## src/rtl/alarm_tone_gen_pkg.sv

```systemverilog
// Shared types and constants for the alarm sounder back-end.
// Holds the state enum, zone ids and the per-zone cadence patterns.
package alarm_pkg;

  typedef enum logic [1:0] {
    IDLE,
    SOUND,
    MUTED
  } state_t;

  localparam logic [1:0] ZONE_NONE = 2'd0;
  localparam logic [1:0] ZONE_1    = 2'd1;
  localparam logic [1:0] ZONE_2    = 2'd2;
  localparam logic [1:0] ZONE_3    = 2'd3;

  // Bit i is the on/off flag for beat i.
  localparam logic [3:0] PAT_Z1 = 4'b1111;
  localparam logic [3:0] PAT_Z2 = 4'b0101;
  localparam logic [3:0] PAT_Z3 = 4'b0011;

  function automatic logic [1:0] zone_sel(
    input logic [2:0] a
  );
    if (a[2])      return ZONE_3;
    else if (a[1]) return ZONE_2;
    else if (a[0]) return ZONE_1;
    else           return ZONE_NONE;
  endfunction

  function automatic logic [3:0] pattern(
    input logic [1:0] z
  );
    case (z)
      ZONE_1:  return PAT_Z1;
      ZONE_2:  return PAT_Z2;
      ZONE_3:  return PAT_Z3;
      default: return 4'b0000;
    endcase
  endfunction

endpackage

```

## src/rtl/alarm_tone_gen_if.sv

```systemverilog
// Zone alarm inputs, mute request and sounder outputs.
// The master drives alarms and mute, the slave (sounder) drives outputs.
interface alarm_tone_gen_if;
  logic [2:0] alarm_in;
  logic       mute;
  logic       tone_out;
  logic       alarm_active;
  logic [1:0] alarm_id;

  modport master (
    output alarm_in, mute,
    input  tone_out, alarm_active, alarm_id
  );

  modport slave (
    input  alarm_in, mute,
    output tone_out, alarm_active, alarm_id
  );
endinterface

```

## src/rtl/alarm_tone_gen_tone_divider.sv

```systemverilog
// Half-period counter and phase flop for the tone square wave.
// restart forces count 0 / phase 1; run advances the counter.
module tone_divider (
  input  logic        clk,
  input  logic        rst_n,
  input  logic        ena,
  input  logic [15:0] div,
  input  logic        restart,
  input  logic        run,
  output logic        phase
);

  logic [15:0] cnt;

  always_ff @(posedge clk) begin
    if (ena) begin
      if (!rst_n) begin
        cnt   <= '0;
        phase <= 1'b0;
      end else if (restart) begin
        cnt   <= '0;
        phase <= 1'b1;
      end else if (run) begin
        if (cnt == div - 16'd1) begin
          cnt   <= '0;
          phase <= ~phase;
        end else begin
          cnt <= cnt + 16'd1;
        end
      end
    end
  end

endmodule

```

## src/rtl/alarm_tone_gen.sv

```systemverilog
// Alarm sounder: per-zone tone and cadence with timed mute.
// Outputs are registered from the current state, one cycle behind it.
module alarm_tone_gen
  import alarm_pkg::*;
#(
  parameter int TONE_DIV1  = 4,
  parameter int TONE_DIV2  = 3,
  parameter int TONE_DIV3  = 2,
  parameter int BEAT_LEN   = 16,
  parameter int MUTE_BEATS = 2
) (
  input  logic             clk,
  input  logic             rst_n,
  input  logic             ena,
  alarm_tone_gen_if.slave  bus
);

  localparam logic [23:0] BEAT_LAST = 24'(BEAT_LEN - 1);
  localparam logic [7:0]  MUTE_LAST = 8'(MUTE_BEATS - 1);

  state_t      state, state_nxt;
  logic [1:0]  id, id_nxt, zone;
  logic [1:0]  beat, beat_nxt;
  logic [23:0] bcnt, bcnt_nxt;
  logic [7:0]  mcnt, mcnt_nxt;
  logic        restart, go_idle;
  logic        bwrap, mdone;
  logic [15:0] div;
  logic [3:0]  pat;
  logic        phase;

  assign zone  = zone_sel(bus.alarm_in);
  assign pat   = pattern(id);
  assign bwrap = (bcnt == BEAT_LAST);
  assign mdone = bwrap && (mcnt == MUTE_LAST);

  always_comb begin
    case (id)
      ZONE_2:  div = 16'(TONE_DIV2);
      ZONE_3:  div = 16'(TONE_DIV3);
      default: div = 16'(TONE_DIV1);
    endcase
  end

  tone_divider u_div (
    .clk     (clk),
    .rst_n   (rst_n),
    .ena     (ena),
    .div     (div),
    .restart (restart),
    .run     (state == SOUND),
    .phase   (phase)
  );

  always_comb begin
    state_nxt = state;
    id_nxt    = id;
    beat_nxt  = beat;
    bcnt_nxt  = bwrap ? 24'd0 : bcnt + 24'd1;
    mcnt_nxt  = mcnt;
    restart   = 1'b0;
    go_idle   = 1'b0;
    case (state)
      IDLE: begin
        bcnt_nxt = '0;
        if (zone != ZONE_NONE) restart = 1'b1;
      end
      SOUND: begin
        if (zone == ZONE_NONE) go_idle = 1'b1;
        else if (zone != id) restart = 1'b1;
        else if (bus.mute) begin
          state_nxt = MUTED;
          bcnt_nxt  = '0;
          mcnt_nxt  = '0;
        end else if (bwrap) beat_nxt = beat + 2'd1;
      end
      MUTED: begin
        // A new zone breaks the mute; repeated mute requests are ignored.
        if (zone == ZONE_NONE) go_idle = 1'b1;
        else if (zone != id || mdone) restart = 1'b1;
        else if (bwrap) mcnt_nxt = mcnt + 8'd1;
      end
      default: go_idle = 1'b1;
    endcase
    if (restart) begin
      state_nxt = SOUND;
      id_nxt    = zone;
      beat_nxt  = '0;
      bcnt_nxt  = '0;
      mcnt_nxt  = '0;
    end
    if (go_idle) begin
      state_nxt = IDLE;
      id_nxt    = ZONE_NONE;
      beat_nxt  = '0;
      bcnt_nxt  = '0;
      mcnt_nxt  = '0;
    end
  end

  always_ff @(posedge clk) begin
    if (ena) begin
      if (!rst_n) begin
        state            <= IDLE;
        id               <= ZONE_NONE;
        beat             <= '0;
        bcnt             <= '0;
        mcnt             <= '0;
        bus.tone_out     <= 1'b0;
        bus.alarm_active <= 1'b0;
        bus.alarm_id     <= ZONE_NONE;
      end else begin
        state            <= state_nxt;
        id               <= id_nxt;
        beat             <= beat_nxt;
        bcnt             <= bcnt_nxt;
        mcnt             <= mcnt_nxt;
        bus.tone_out     <= (state == SOUND) && phase && pat[beat];
        bus.alarm_active <= (state != IDLE);
        bus.alarm_id     <= id;
      end
    end
  end

endmodule

```

## src/flat_wrapper.sv

```systemverilog
// flat-port wrapper written by rule: the top's interface ports become plain ports
module alarm_tone_gen_flat import alarm_pkg::*;
#(
  parameter int TONE_DIV1  = 4,
  parameter int TONE_DIV2  = 3,
  parameter int TONE_DIV3  = 2,
  parameter int BEAT_LEN   = 16,
  parameter int MUTE_BEATS = 2
)
  (clk, rst_n, ena, bus_alarm_in, bus_mute, bus_tone_out, bus_alarm_active, bus_alarm_id);
  alarm_tone_gen_if bus_i ();
  input  logic clk;
  input  logic rst_n;
  input  logic ena;
  input wire logic [$bits(bus_i.alarm_in)-1:0] bus_alarm_in;
  input wire logic [$bits(bus_i.mute)-1:0] bus_mute;
  output wire logic [$bits(bus_i.tone_out)-1:0] bus_tone_out;
  output wire logic [$bits(bus_i.alarm_active)-1:0] bus_alarm_active;
  output wire logic [$bits(bus_i.alarm_id)-1:0] bus_alarm_id;
  assign bus_i.alarm_in = bus_alarm_in;
  assign bus_i.mute = bus_mute;
  assign bus_tone_out = bus_i.tone_out;
  assign bus_alarm_active = bus_i.alarm_active;
  assign bus_alarm_id = bus_i.alarm_id;
  alarm_tone_gen #(.TONE_DIV1(TONE_DIV1), .TONE_DIV2(TONE_DIV2), .TONE_DIV3(TONE_DIV3), .BEAT_LEN(BEAT_LEN), .MUTE_BEATS(MUTE_BEATS)) u_core (.clk(clk), .rst_n(rst_n), .ena(ena), .bus(bus_i));
endmodule
```

## config.mk

```make
export PLATFORM = ihp-sg13g2
export DESIGN_NAME = alarm_tone_gen_flat
export DESIGN_NICKNAME = d
export VERILOG_FILES = /design/src/rtl/alarm_tone_gen_pkg.sv /design/src/rtl/alarm_tone_gen_if.sv /design/src/rtl/alarm_tone_gen_tone_divider.sv /design/src/rtl/alarm_tone_gen.sv /design/src/flat_wrapper.sv
export SDC_FILE = /design/constraint.sdc
export NUM_CORES = 1
export LEC_CHECK = 0
export CAP_MARGIN = 20
export CORE_MARGIN = 25
export CORE_UTILIZATION = 38
export DETAILED_ROUTE_END_ITERATION = 10
export DONT_BUFFER_PORTS = 1
export HOLD_SLACK_MARGIN = 0.08
export PLACE_DENSITY = 0.53
export SETUP_SLACK_MARGIN = 0.5
export SYNTH_ARGS = -nofsm -noshare
export SYNTH_HDL_FRONTEND = slang
export SYNTH_SLANG_ARGS = --single-unit
```

## constraint.sdc

```tcl
create_clock -name clk -period 1.59 [get_ports clk]
set_clock_uncertainty 0.1 [all_clocks]
set_input_delay 0.318 -clock clk [delete_from_list [all_inputs] [get_ports clk]]
set_output_delay 0.318 -clock clk [all_outputs]
set_load 0.005 [all_outputs]
```

**Word-level counts from Yosys, hierarchy flattened**

Cells that the tools add are included.

- Output and inout bits: 4
- Register bits after elaboration: 59
- Logic and storage cells: 105

- Add/sub/neg operators: 5
- Eq/ne operators: 25
- Reductions and logical operators: 18
- Bitwise gates (word level): 2
- Muxes and demuxes: 43
- Order comparisons: 1

Operators with widths:

| kind | number |
|---|---|
| two-way mux 24 bit | 4 |
| two-way mux 8 bit | 6 |
| case mux 24 bit (2 select lines) | 1 |
| two-way mux 16 bit | 2 |
| inequality test 5 x 3 -> 1 bit, second input constant | 5 |
| adder 24 x 1 -> 24 bit, second input constant | 1 |
| == test 24 x 4 -> 1 bit, second input constant | 1 |
| two-way mux 2 bit | 12 |
| adder 16 x 1 -> 16 bit, second input constant | 1 |
| == test 16 bit | 1 |
| case mux 8 bit (2 select lines) | 1 |
| subtractor 16 x 1 -> 16 bit, second input constant | 1 |
| two-way mux 1 bit | 12 |
| inequality test 4 x 1 -> 1 bit, second input constant | 3 |
| inequality test 4 x 2 -> 1 bit, second input constant | 3 |
| case mux 4 bit (3 select lines) | 1 |
| inequality test 3 x 1 -> 1 bit, second input constant | 3 |
| adder 8 x 1 -> 8 bit, second input constant | 1 |
| == test 8 x 1 -> 1 bit, second input constant | 1 |
| AND reduction 8 bit | 1 |
| == test 2 bit, second input constant | 3 |
| case mux 3 bit (2 select lines) | 1 |
| AND reduction 6 bit | 1 |
| OR reduction 2 bit | 3 |
| 18 further kinds | 25 |

**Logic depth before layout (Yosys ltp)**

Gate-level depths: netlist of run 1.

- Word-level depth: 10
- Depth in mapped cells: 12

**Hierarchy**

A second synthesis of run 1 with hierarchy kept.

- Cell total of the unflattened synthesis: 491
- Area, all modules: 7146.8 um^2

By module, submodules not included:

| module | times used | cells each | area an instance (um^2) |
|---|---|---|---|
| alarm_tone_gen | 1 | 310 | 4594.0 |
| tone_divider | 1 | 181 | 2552.7 |

**Least setup slack after synthesis of run 1**

Ideal clock, no wire load.

- Kind: input-to-reg
- Start: in bus_alarm_in[2]
- End: reg u_core.bcnt[19]
- Arrival: 1520 ps
- Setup slack: -149 ps
- Buffers on the path: 5
- Stages: 12
- Cells stage by stage: buf_2 nor3_1 a221oi_1 buf_4 a21o_1 a21o_1 buf_8 or4_1 buf_4 buf_8 nor3_1 nand2b_1

- Word-level cells in the longest chain between the ends: 7

RTL lines:

| what | line | text |
|---|---|---|
| from (decl) | flat_wrapper.sv:15 | `input wire logic [$bits(bus_i.alarm_in)-1:0] bus_alarm_in;` |
| two-way mux 2 bit (*) | alarm_tone_gen_pkg.sv:24 | `if (a[2]) return ZONE_3;` |
| inequality test 2 bit | alarm_tone_gen.sv:70, alarm_tone_gen.sv:80 |  |
| logical OR 1 bit | alarm_tone_gen.sv:80 | `else if (zone != id \|\| mdone) restart = 1'b1;` |
| two-way mux 1 bit | alarm_tone_gen.sv:80 |  |
| two-way mux 1 bit | alarm_tone_gen.sv:79 | `if (zone == ZONE_NONE) go_idle = 1'b1;` |
| case mux 1 bit (3 select lines) | alarm_tone_gen.sv:63 | `case (state)` |
| OR reduction 3 bit (no source line) | - |  |
| to (signal assigned) | alarm_tone_gen.sv:116 | `bcnt <= bcnt_nxt;` |
| to (decl) | alarm_tone_gen.sv:24 | `logic [23:0] bcnt, bcnt_nxt;` |

Mark *: on every way between the ends. The rest lies on a longest branch, timed or not.
A chain may end at the register's enable or synchronous reset.

**Worst setup path after layout of run 1**

- Start: reg u_core.id[0]
- End: reg u_core.bcnt[19]

- Word-level cells in the longest chain between the ends: 6

RTL lines:

| what | line | text |
|---|---|---|
| from (decl) | alarm_tone_gen.sv:22 | `logic [1:0] id, id_nxt, zone;` |
| from (signal assigned) | alarm_tone_gen.sv:114 | `id <= id_nxt;` |
| inequality test 2 bit (*) | alarm_tone_gen.sv:70, alarm_tone_gen.sv:80 |  |
| logical OR 1 bit | alarm_tone_gen.sv:80 |  |
| two-way mux 1 bit | alarm_tone_gen.sv:80 |  |
| two-way mux 1 bit | alarm_tone_gen.sv:79 |  |
| case mux 1 bit (3 select lines) | alarm_tone_gen.sv:63 |  |
| OR reduction 3 bit (no source line) | - |  |

Marked as above.

==> results_dict.tcl, run 1 <==
set metrics [dict create \
    status "finished, violations left" \
    violations "max-fanout violations, negative setup slack" \
    yosys-top-cells-area "dfrbpq_1 41%, o21ai_1 5.6%, nand2_1 4.4%" \
    grt_pass1_vias 3678 \
    cts_tree "built" \
    final_cells 632 \
    crit_required_ns 1.70 \
    synth_area_per_cell_um2 15.1 \
    finalCritPeriodShare_pct 102 \
    cts_root_buf "buf_4" \
    die_x_um 186 \
    setup_violations 18 \
    synthMuxAreaShare_pct 0.780 \
    cts_num_sinks 59 \
    hold_violations 0 \
    synth_area_um2 6980 \
    synth_seq_area_share_pct 41.4 \
    grt_first_pass_wirelength_mm 22.0 \
    critPathMaxFanout 7 \
    tightest_slew_ns 0.222 \
    tap_cells 0 \
    start_util_pct 39.1 \
    ys_ff_latch 59 \
    rows 35 \
    yosys.area.top_type_share_pct 41.4 \
    fmax_mhz 616 \
    wire_per_inst_um 21.3 \
    cts_buffers 17 \
    ioPinCount 11 \
    drt-initial-drc-count 187 \
    grtUsageTotal_pct 5.57 \
    slew_violations 0 \
    yosysUniqueCellTypes 35 \
    clock_latency_ns 0.33 \
    coreArea_um2 17800 \
    synth_xor_area_share_pct 2.50 \
    dpl.hpwl_mm 9.48 \
    cap_violations 0 \
    p_per_area_nw_per_um2 408 \
    final_core_utilization_pct 49.1 \
    grt_overflow 0 \
    area_growth_pct 25.7 \
    synth_comb_area_leader "simple AND/OR/NAND/NOR gates" \
    antenna_cells 0 \
    vias 3593 \
    antenna_found_initial 0 \
    drt_wl_total_mm 13.5 \
    postRouteAntennaNets 0 \
    worst_slack_ns -0.0346 \
    syn_inst 463 \
    synth_warnings 1 \
    clk_pin_slew_ns 0.03 \
    rsz0062_at_grt "true" \
    slew_headroom_pct 91.2 \
    arrival_ns 1.73 \
    synth-compound-area-share_pct 14.7 \
    criticalPathCategory "reg2reg" \
    fp.dieH_um 186 \
    grt_max_degree 19 \
    drv_fanout 1 \
    endpoint_kind "register" \
    drcViolationCount 0 \
    period_minus_slack_ns 1.62 \
    drive_gt1_share_pct 18.2 \
    p_leak_nw 604 \
    cts_buffer_depth 2 \
    yosysTopAreaCell "dfrbpq_1" \
    port_buffers 0 \
    htree_levels 4 \
    vdd_drop_max_mv 8.80 \
    place_congestion 0.455 \
    hold_path_class "in2reg" \
    yosys.area_share.simple_pct 29.7 \
    num-nets-final 636 \
    die-area_um2 34400 \
    drt_first_pass_iters 6 \
    via_per_inst 5.69 \
    placed_cells 576 \
    critPathLaunchType "register" \
]
-- sequential cells by signal, summed over array words and instances, names as in the netlist --
| name | cells |
|---|---|
| u_core.state | 2 |
| u_core.beat | 2 |
| u_core.u_div.cnt | 16 |
| u_core.bus.alarm_id | 2 |
| u_core.bus.tone_out | 1 |
| u_core.u_div.phase | 1 |
| u_core.bcnt | 24 |
| u_core.mcnt | 8 |
| u_core.id | 2 |
| u_core.bus.alarm_active | 1 |
-- stage by stage --
| stage | hold WS [ns] | power (mW) | setup TNS, ns | setup WS (ns) | instance area [µm²] |
|---|---|---|---|---|---|
| floorplan | 0.176 | 2.27 | -1.05 | -0.103 | 7610 |
| global placement | 0.199 | 2.30 | -1.22 | -0.0962 | 7690 |
| detailed placement | 0.205 | 2.30 | -2.44 | -0.115 | 7690 |
| CTS | 0.0830 | 3.58 | -0.170 | -0.0305 | 8550 |
| global route | 0.0830 | 3.72 | -4.35 | -0.168 | 8770 |
| finish | 0.0823 | 3.58 | -0.216 | -0.0346 | 8770 |
-- synthesized netlist by cell type --
master and instances:
dfrbpq_1 59, o21ai_1 43, nand2_1 42, nor2_1 38, inv_1 27, nand3_1 24, nor3_1 21, a21o_1 19
a21oi_1 19, nand4_1 18, a22oi_1 14, and2_1 14, nor4_1 14, buf_4 13, buf_2 12, buf_1 10
nor2b_1 8, and4_1 7, nand2b_1 7, xor2_1 7, or3_1 5, xnor2_1 5, and3_1 4, buf_8 4
nand3b_1 4, nor4_2 4, a221oi_1 3, buf_16 3, mux2_1 3, nor3_2 3, or4_1 3, a21oi_2 2
or2_1 2, nor2_2 1, tiehi 1
-- layer usage --
layer | wire, µm | up-vias | share of wire, % | global-route usage (%)
Metal4 | 376 | 0 | 2.8 | 0
Metal2 | 7600 | 1584 | 56 | 14.3
Metal1 | - | 1948 | - | -
Metal3 | 5490 | 61 | 41 | 8.63
Metal5 | 0 | - | 0 | 0
-- final timing paths --
kind,slack (ns),from,cells after the start,to
setup reg to reg,-0.03,u_core.id[0],11,u_core.bcnt[19]
hold reg to reg,0.21,u_core.bus.alarm_id[1],2,u_core.bus.alarm_id[1]
setup / recovery,-0.03,u_core.id[0],11,u_core.bcnt[19]
hold / removal,0.08,ena,2,u_core.bcnt[9]
-- cell usage in the layout, fill, tap and decap left out, types with 5 or more instances in the layout --
cell	Yosys	routed
nor2_2	1	7
buf_2	12	22
xor2_1	7	7
nand2b_1	7	7
dlygate4sd3_1	0	8
nand2_1	42	33
nor3_1	21	11
tiehi	1	59
o21ai_1	43	43
nor3_2	3	13
buf_8	4	27
nor4_2	4	11
nor2_1	38	32
buf_1	10	88
nor4_1	14	7
nor2b_1	8	7
xnor2_1	5	5
and4_1	7	6
dfrbpq_2	0	9
nand2_2	0	9
dfrbpq_1	59	50
a21o_1	19	19
inv_1	27	32
a21oi_1	19	13
nand3_1	24	24
a22oi_1	14	14
nand4_1	18	18
a21oi_2	2	8
and2_1	14	12
-- worst max-delay path, cell delays in order, from the launching register on --
cell and delay, ns:
dfrbpq_2 0.20, xnor2_1 0.10, a221oi_1 0.14, buf_2 0.12
buf_1 0.08, o21ai_1 0.07, and2_2 0.12, or4_1 0.23
buf_8 0.11, buf_16 0.08, nor3_2 0.06, nand2b_1 0.09
-- timing repair --
action	4_1_cts	5_1_grt
setup buffers	17	8
resized for setup	42	21
pin swaps	45	24
endpoints found under the setup margin	56	57
hold buffers	7	1
endpoints found under the hold margin	16	1
-- final cells by class --
class	count	area, µm²
Fill cell	1094	9080
Multi-Input combinational cell	334	3580
Sequential cell	59	2910
Timing Repair Buffer	131	1290
Tie cell	59	428
Clock buffer	17	392
Inverter	27	147
Clock inverter	5	27.2
-- logic make-up after synthesis --
kind of cell | Yosys count
flops | 59
buf+inv | 69
mux | 3
simple gates | 219
compound gates | 100
xor+xnor | 12
other cells | 1
-- power breakdown --
group / switching, mW / internal [mW]
logic: 0.160 / 0.128
clock network: 0.457 / 0.766
registers: 0.0162 / 2.05
(Power assumes the default switching activity.)
==> inputs of run 2 (changes only) <==
--- a/config.mk
+++ b/config.mk
@@ -12,6 +12,7 @@
 export DONT_BUFFER_PORTS = 1
 export HOLD_SLACK_MARGIN = 0.08
 export PLACE_DENSITY = 0.53
+export RECOVER_POWER = 100
 export SETUP_SLACK_MARGIN = 0.5
 export SYNTH_ARGS = -nofsm -noshare
 export SYNTH_HDL_FRONTEND = slang
==> results_dict.tcl, run 2 (synthesis results as in run 1) <==
set metrics [dict create \
    status "finished, violations left" \
    violations "max-fanout violations, negative setup slack" \
    crit_required_ns 1.70 \
    slew_headroom_pct 91.2 \
    critPathSlowestCell "or4_1" \
    tightest_slew_ns 0.222 \
    fill_cells 1095 \
    die-area_um2 34400 \
    arrival_ns 1.73 \
    vias 3593 \
    die_x_um 186 \
    critPathLaunchType "register" \
    fin_total_pwr_mw 3.58 \
    r2r-end "u_core.bcnt[19]" \
    setup_violations 18 \
    cts_tree "built" \
    final_core_utilization_pct 49.1 \
    final_cell_mix "89 x buf_1, 59 x tiehi, 50 x dfrbpq_1" \
    largest_reg_flops 24 \
    top_register "u_core.bcnt" \
    drcViolationCount 0 \
    multiInputGateArea_um2 3570 \
    cp.depth 11 \
    drt_wl_total_mm 13.5 \
    critPathBufInv 4 \
    drv_fanout 1 \
    period_minus_slack_ns 1.63 \
    final_common_cell "buf_1" \
    num-nets-final 636 \
    grt_pass1_vias 3678 \
    hold_path_class "in2reg" \
    vdd_drop_max_mv 8.84 \
    dpl.hpwl_mm 9.48 \
    cp-endpoint "u_core.bcnt[19]" \
    grtUsageTotal_pct 5.57 \
    place_congestion 0.455 \
    ioPinCount 11 \
    fmax_mhz 615 \
    fp.dieH_um 186 \
    area_growth_pct 25.5 \
    cts_num_sinks 59 \
    cts_buffer_depth 2 \
    p_per_area_nw_per_um2 408 \
    r2r_cells 11 \
    path_cells "xnor2_1 > a221oi_1 > buf_2 > buf_1 > o21ai_1 > and2_2 > or4_1 > buf_8 > buf_16 > nor3_2 > nand2b_1" \
    drt_first_pass_iters 6 \
    rows 35 \
    grt_overflow 0 \
    cts_root_buf "buf_4" \
    antenna_cells 0 \
    r2r-start "u_core.id[0]" \
    drive_gt1_share_pct 17.9 \
    clock_latency_ns 0.33 \
    antenna_found_initial 0 \
    slew_violations 0 \
    finalCritPeriodShare_pct 102 \
    tap_cells 0 \
    clk_pin_slew_ns 0.03 \
    seq_area_um2 2910 \
    top_regs "u_core.bcnt (24), u_core.u_div.cnt (16), u_core.mcnt (8)" \
    hold_violations 0 \
    regToRegSetupSlack_ns -0.04 \
    max_stage_delay_ns 0.23 \
    crit_start "u_core.id[0]" \
    p_leak_nw 604 \
    finalSetupTns_ns -0.222 \
    grt_first_pass_wirelength_mm 22.0 \
    critPathMaxFanout 7 \
    via_per_inst 5.69 \
    start_util_pct 39.1 \
    drt-initial-drc-count 193 \
    postRouteAntennaNets 0 \
    wire_per_inst_um 21.3 \
    cpLargestDelayFamily "simple AND/OR/NAND/NOR gates" \
    worst_slack_ns -0.0351 \
    rsz0062_at_grt "true" \
    endpoint_kind "register" \
    port_buffers 0 \
    criticalPathCategory "reg2reg" \
    cts_buffers 17 \
    cap_violations 0 \
    htree_levels 4 \
    grt_max_degree 19 \
    coreArea_um2 17800 \
]
## run 2: worst min path at each step
stage | startpoint | to | slack, ns | cells after the start
2_1_floorplan | u_core.bus.alarm_active | u_core.bus.alarm_active | 0.18 | 2
3_3_place_gp | u_core.beat[1] | u_core.beat[1] | 0.20 | 2
3_5_place_dp | u_core.beat[1] | u_core.beat[1] | 0.21 | 2
4_1_cts | ena | u_core.bcnt[1] | 0.08 | 2
5_1_grt | ena | u_core.bcnt[12] | 0.08 | 2
6_report | ena | u_core.bcnt[9] | 0.08 | 2
## run 2: cell type report
class	count	share of cell area (%)
flip-flops and latches	59	33.2
multi-input cells	334	40.8
repair buffers	131	14.7
clock inverters	5	0.311
inverters	27	1.68
tie cells	59	4.89
clock buffers	17	4.47
## run 2: where the power goes
group | internal [mW] | switching, mW | total, mW
combinational | 0.128 | 0.160 | 0.288
sequential | 2.05 | 0.0162 | 2.06
clock | 0.766 | 0.459 | 1.23
## run 2: worst reg2reg max path, delay by kind of cell (launching register included)
kind / cells / stage delay, ns
AND/OR/NAND/NOR: 4 / 0.50
buffers and inverters: 4 / 0.39
AO/OA/AOI/OAI: 2 / 0.21
flip-flops: 1 / 0.20
XOR/XNOR: 1 / 0.10
## run 2: metal layers
layer | global-route usage [%] | vias to the layer above | wire length (µm)
Metal2 | 14.3 | 1586 | 7590
Metal4 | 0 | 0 | 374
Metal1 | - | 1948 | -
Metal3 | 8.63 | 59 | 5490
Metal5 | 0 | - | 0
## run 2: metrics by stage
step / std cells / area, µm² / setup slack (ns) / hold slack (ns)
2_1_floorplan: 521 / 7610 / -0.103 / 0.176
3_3_place_gp: 576 / 7690 / -0.0962 / 0.199
3_5_place_dp: 576 / 7690 / -0.115 / 0.205
4_1_cts: 622 / 8550 / -0.0305 / 0.0830
5_1_grt: 632 / 8760 / -0.168 / 0.0830
6_report: 632 / 8760 / -0.0351 / 0.0823
## run 2: repair_timing
| item | 4_1_cts | 5_1_grt |
|---|---|---|
| endpoints found under the setup margin | 56 | 57 |
| hold endpoints to repair | 16 | 1 |
| gates resized for setup | 42 | 21 |
| setup buffers | 17 | 8 |
| hold buffers | 7 | 1 |
| pin swaps | 45 | 24 |
| gates cloned | 0 | 0 |
==> inputs of run 3 (changes only) <==
--- a/config.mk
+++ b/config.mk
@@ -5,13 +5,14 @@
 export SDC_FILE = /design/constraint.sdc
 export NUM_CORES = 1
 export LEC_CHECK = 0
+export ABC_AREA = 1
 export CAP_MARGIN = 20
 export CORE_MARGIN = 25
 export CORE_UTILIZATION = 38
 export DETAILED_ROUTE_END_ITERATION = 10
 export DONT_BUFFER_PORTS = 1
 export HOLD_SLACK_MARGIN = 0.08
-export PLACE_DENSITY = 0.53
+export PLACE_DENSITY = 0.54
 export RECOVER_POWER = 100
 export SETUP_SLACK_MARGIN = 0.5
 export SYNTH_ARGS = -nofsm -noshare
==> results_dict.tcl, run 3 <==
set metrics [dict create \
    via_per_inst 4.86 \
    final_core_utilization_pct 58.4 \
    criticalPathCategory "reg2reg" \
    switching_share_pct 19.4 \
    hold_slack_ns -0.0317 \
    cap_violations 0 \
    cts_tree "built" \
    syn_inst 432 \
    critPathLaunchType "register" \
    clk_pin_slew_ns 0.03 \
    placed_cells 591 \
    ys.flop_type "dfrbpq_1" \
    critPathSlowestCell "dfrbpq_2" \
    yosys.area.top_type_share_pct 49.0 \
    port_buffers 0 \
    p_leak_nw 440 \
    cts_root_buf "buf_4" \
    rsz0062_at_grt "true" \
    antenna_cells 0 \
    fill_cells 836 \
    r2r-start "u_core.bcnt[10]" \
    drt-initial-drc-count 144 \
    path_cells "nor4_2 > nand3_1 > nor3_2 > nand3_1 > nand2_1 > nand2_2 > buf_2 > nand2_2 > inv_4 > nand2_2 > nor2_2 > nor2_2 > nand2_2 > buf_8 > nand2_2 > nand2_2" \
    ctsHoldBuffers 1 \
    fin_total_pwr_mw 3.99 \
    die_x_um 175 \
    coreArea_um2 15000 \
    grt_max_degree 24 \
    finalCritPeriodShare_pct 104 \
    cts_buffer_depth 2 \
    ioPinCount 11 \
    grt_overflow 0 \
    dpl.hpwl_mm 7.99 \
    place_congestion 0.469 \
    tightest_slew_ns 0.222 \
    p_per_area_nw_per_um2 456 \
    vias 3220 \
    violations "negative hold slack, max-fanout violations, negative setup slack" \
    yosysMostFrequentCell "nand2_1" \
    tap_cells 0 \
    drcViolationCount 0 \
    crit_required_ns 1.71 \
    p_seq_share_pct 53.9 \
    start_util_pct 39.4 \
    setup_violations 41 \
    cpMostUsedCell "nand2_2" \
    slew_violations 0 \
    r2r_cells 16 \
    area_growth_pct 48.2 \
    synth_area_um2 5900 \
    top_regs "u_core.bcnt (24), u_core.u_div.cnt (16), u_core.mcnt (8)" \
    cts_buffers 17 \
    min_path_cells 1 \
    largest_reg_flops 24 \
    critPathBufInv 3 \
    fp.dieH_um 175 \
    grtUsageTotal_pct 5.11 \
    cts_num_sinks 59 \
    max_stage_delay_ns 0.19 \
    critPathMaxFanout 5 \
    ys_ff_latch 59 \
    yosysUniqueCellTypes 24 \
    combPwrFrac_pct 13.5 \
    regToRegSetupSlack_ns -0.06 \
    final_cells 663 \
    vdd_drop_max_mv 6.66 \
    die-area_um2 30500 \
    period_minus_slack_ns 1.65 \
    min_from "ena" \
    hold_end "u_core.bcnt[9]" \
    clock_latency_ns 0.33 \
    final_common_cell "buf_1" \
    antenna_found_initial 0 \
    fmax_mhz 607 \
    drt_first_pass_iters 4 \
    wire_per_inst_um 16.5 \
    drt_wl_total_mm 10.9 \
    drv_fanout 1 \
    r2r-end "u_core.mcnt[5]" \
    synth_area_per_cell_um2 13.7 \
    worst_slack_ns -0.0581 \
    cpLargestDelayFamily "simple AND/OR/NAND/NOR gates" \
    p_int_mw 3.21 \
    synth_warnings 1 \
    synth_seq_area_share_pct 49.0 \
    yosysTopAreaCell "dfrbpq_1" \
    power_switching_uw 771 \
    final_cell_mix "128 x buf_1, 59 x tiehi, 57 x inv_1" \
    htree_levels 4 \
    num-nets-final 657 \
    endpoint_kind "register" \
    netlist_top_cells_count "85 x nand2_1, 60 x inv_1, 59 x dfrbpq_1, 56 x nor2_1, 36 x o21ai_1" \
    grt_first_pass_wirelength_mm 18.4 \
    yosys-top-cells-area "dfrbpq_1 49%, nand2_1 10%, nor2_1 6.9%" \
    drive_gt1_share_pct 24.4 \
    hold_violations 17 \
    rows 32 \
    arrival_ns 1.77 \
    top_register "u_core.bcnt" \
    status "finished, violations left" \
    postRouteAntennaNets 0 \
    slew_headroom_pct 91.2 \
    p_clk_share_pct 32.6 \
    grt_pass1_vias 3282 \
    hold_path_class "in2reg" \
]
run 3: cell types whose count changed after synthesis, moves of 13 or more:
cell | previous run | this run
nand2_1 | 42 | 85
inv_1 | 27 | 60
nor2_1 | 38 | 56
a21o_1 | 19 | 3
a22oi_1 | 14 | 1
and2_1 | 14 | 1
buf_4 | 13 | 0
run 3: how the worst max path moves through the flow:
stage	startpoint	to	slack, ns	cells past startpoint
5_1_grt	u_core.bcnt[2]	u_core.bcnt[22]	-0.27	10
3_3_place_gp	bus_alarm_in[1]	u_core.bcnt[1]	-0.20	16
2_1_floorplan	u_core.bcnt[0]	u_core.bcnt[22]	-0.05	10
6_report	u_core.bcnt[10]	u_core.mcnt[5]	-0.06	16
3_5_place_dp	bus_alarm_in[1]	u_core.bcnt[1]	-0.22	16
4_1_cts	u_core.bcnt[2]	u_core.bcnt[22]	-0.08	10
run 3: cell type report:
cell class / count / area, µm² / area share (%)
Inverter: 60 / 374 / 4.27
Clock inverter: 5 / 27.2 / 0.311
Multi-Input combinational cell: 304 / 3040 / 34.7
Clock buffer: 27 / 464 / 5.31
Sequential cell: 59 / 2900 / 33.2
Timing Repair Buffer: 149 / 1510 / 17.3
Tie cell: 59 / 428 / 4.90
run 3: power by group through the flow:
| stage | clock network [mW] | registers, mW | logic, mW |
|---|---|---|---|
| floorplan | 0 | 2.17 | 0.233 |
| global placement | 0 | 2.17 | 0.378 |
| detailed placement | 0 | 2.17 | 0.379 |
| CTS | 1.33 | 2.15 | 0.487 |
| global route | 1.41 | 2.15 | 0.587 |
| finish | 1.30 | 2.15 | 0.538 |
run 3: repair_timing:
item | 4_1_cts | 5_1_grt
resized for setup | 53 | 32
endpoints found under the hold margin | 23 | 19
endpoints found under the setup margin | 55 | 55
pin swaps | 27 | 29
setup buffers | 31 | 8
run 3: through the flow:
step	setup TNS [ns]	worst slack (ns)	area, µm²	hold WS (ns)
global placement	-6.92	-0.196	7410	0.178
CTS	-0.760	-0.0801	8520	-0.0374
global route	-11.02	-0.267	8750	-0.0441
floorplan	-0.182	-0.0489	6620	0.165
finish	-1.20	-0.0581	8750	-0.0317
detailed placement	-7.36	-0.217	7410	0.182
run 3: cells by family after synthesis:
group | synth area share [%]
compound gates | 8.67
flops | 49.0
buf+inv | 6.64
other cells | 0.123
simple gates | 33.9
xor+xnor | 1.72
run 3: per-layer routing:
layer	global-route usage (%)	wire [µm]	up-vias
Metal1	-	-	1835
Metal2	13.2	6380	1346
Metal3	7.73	4330	39
Metal4	0.160	217	0
Metal5	0	0	-
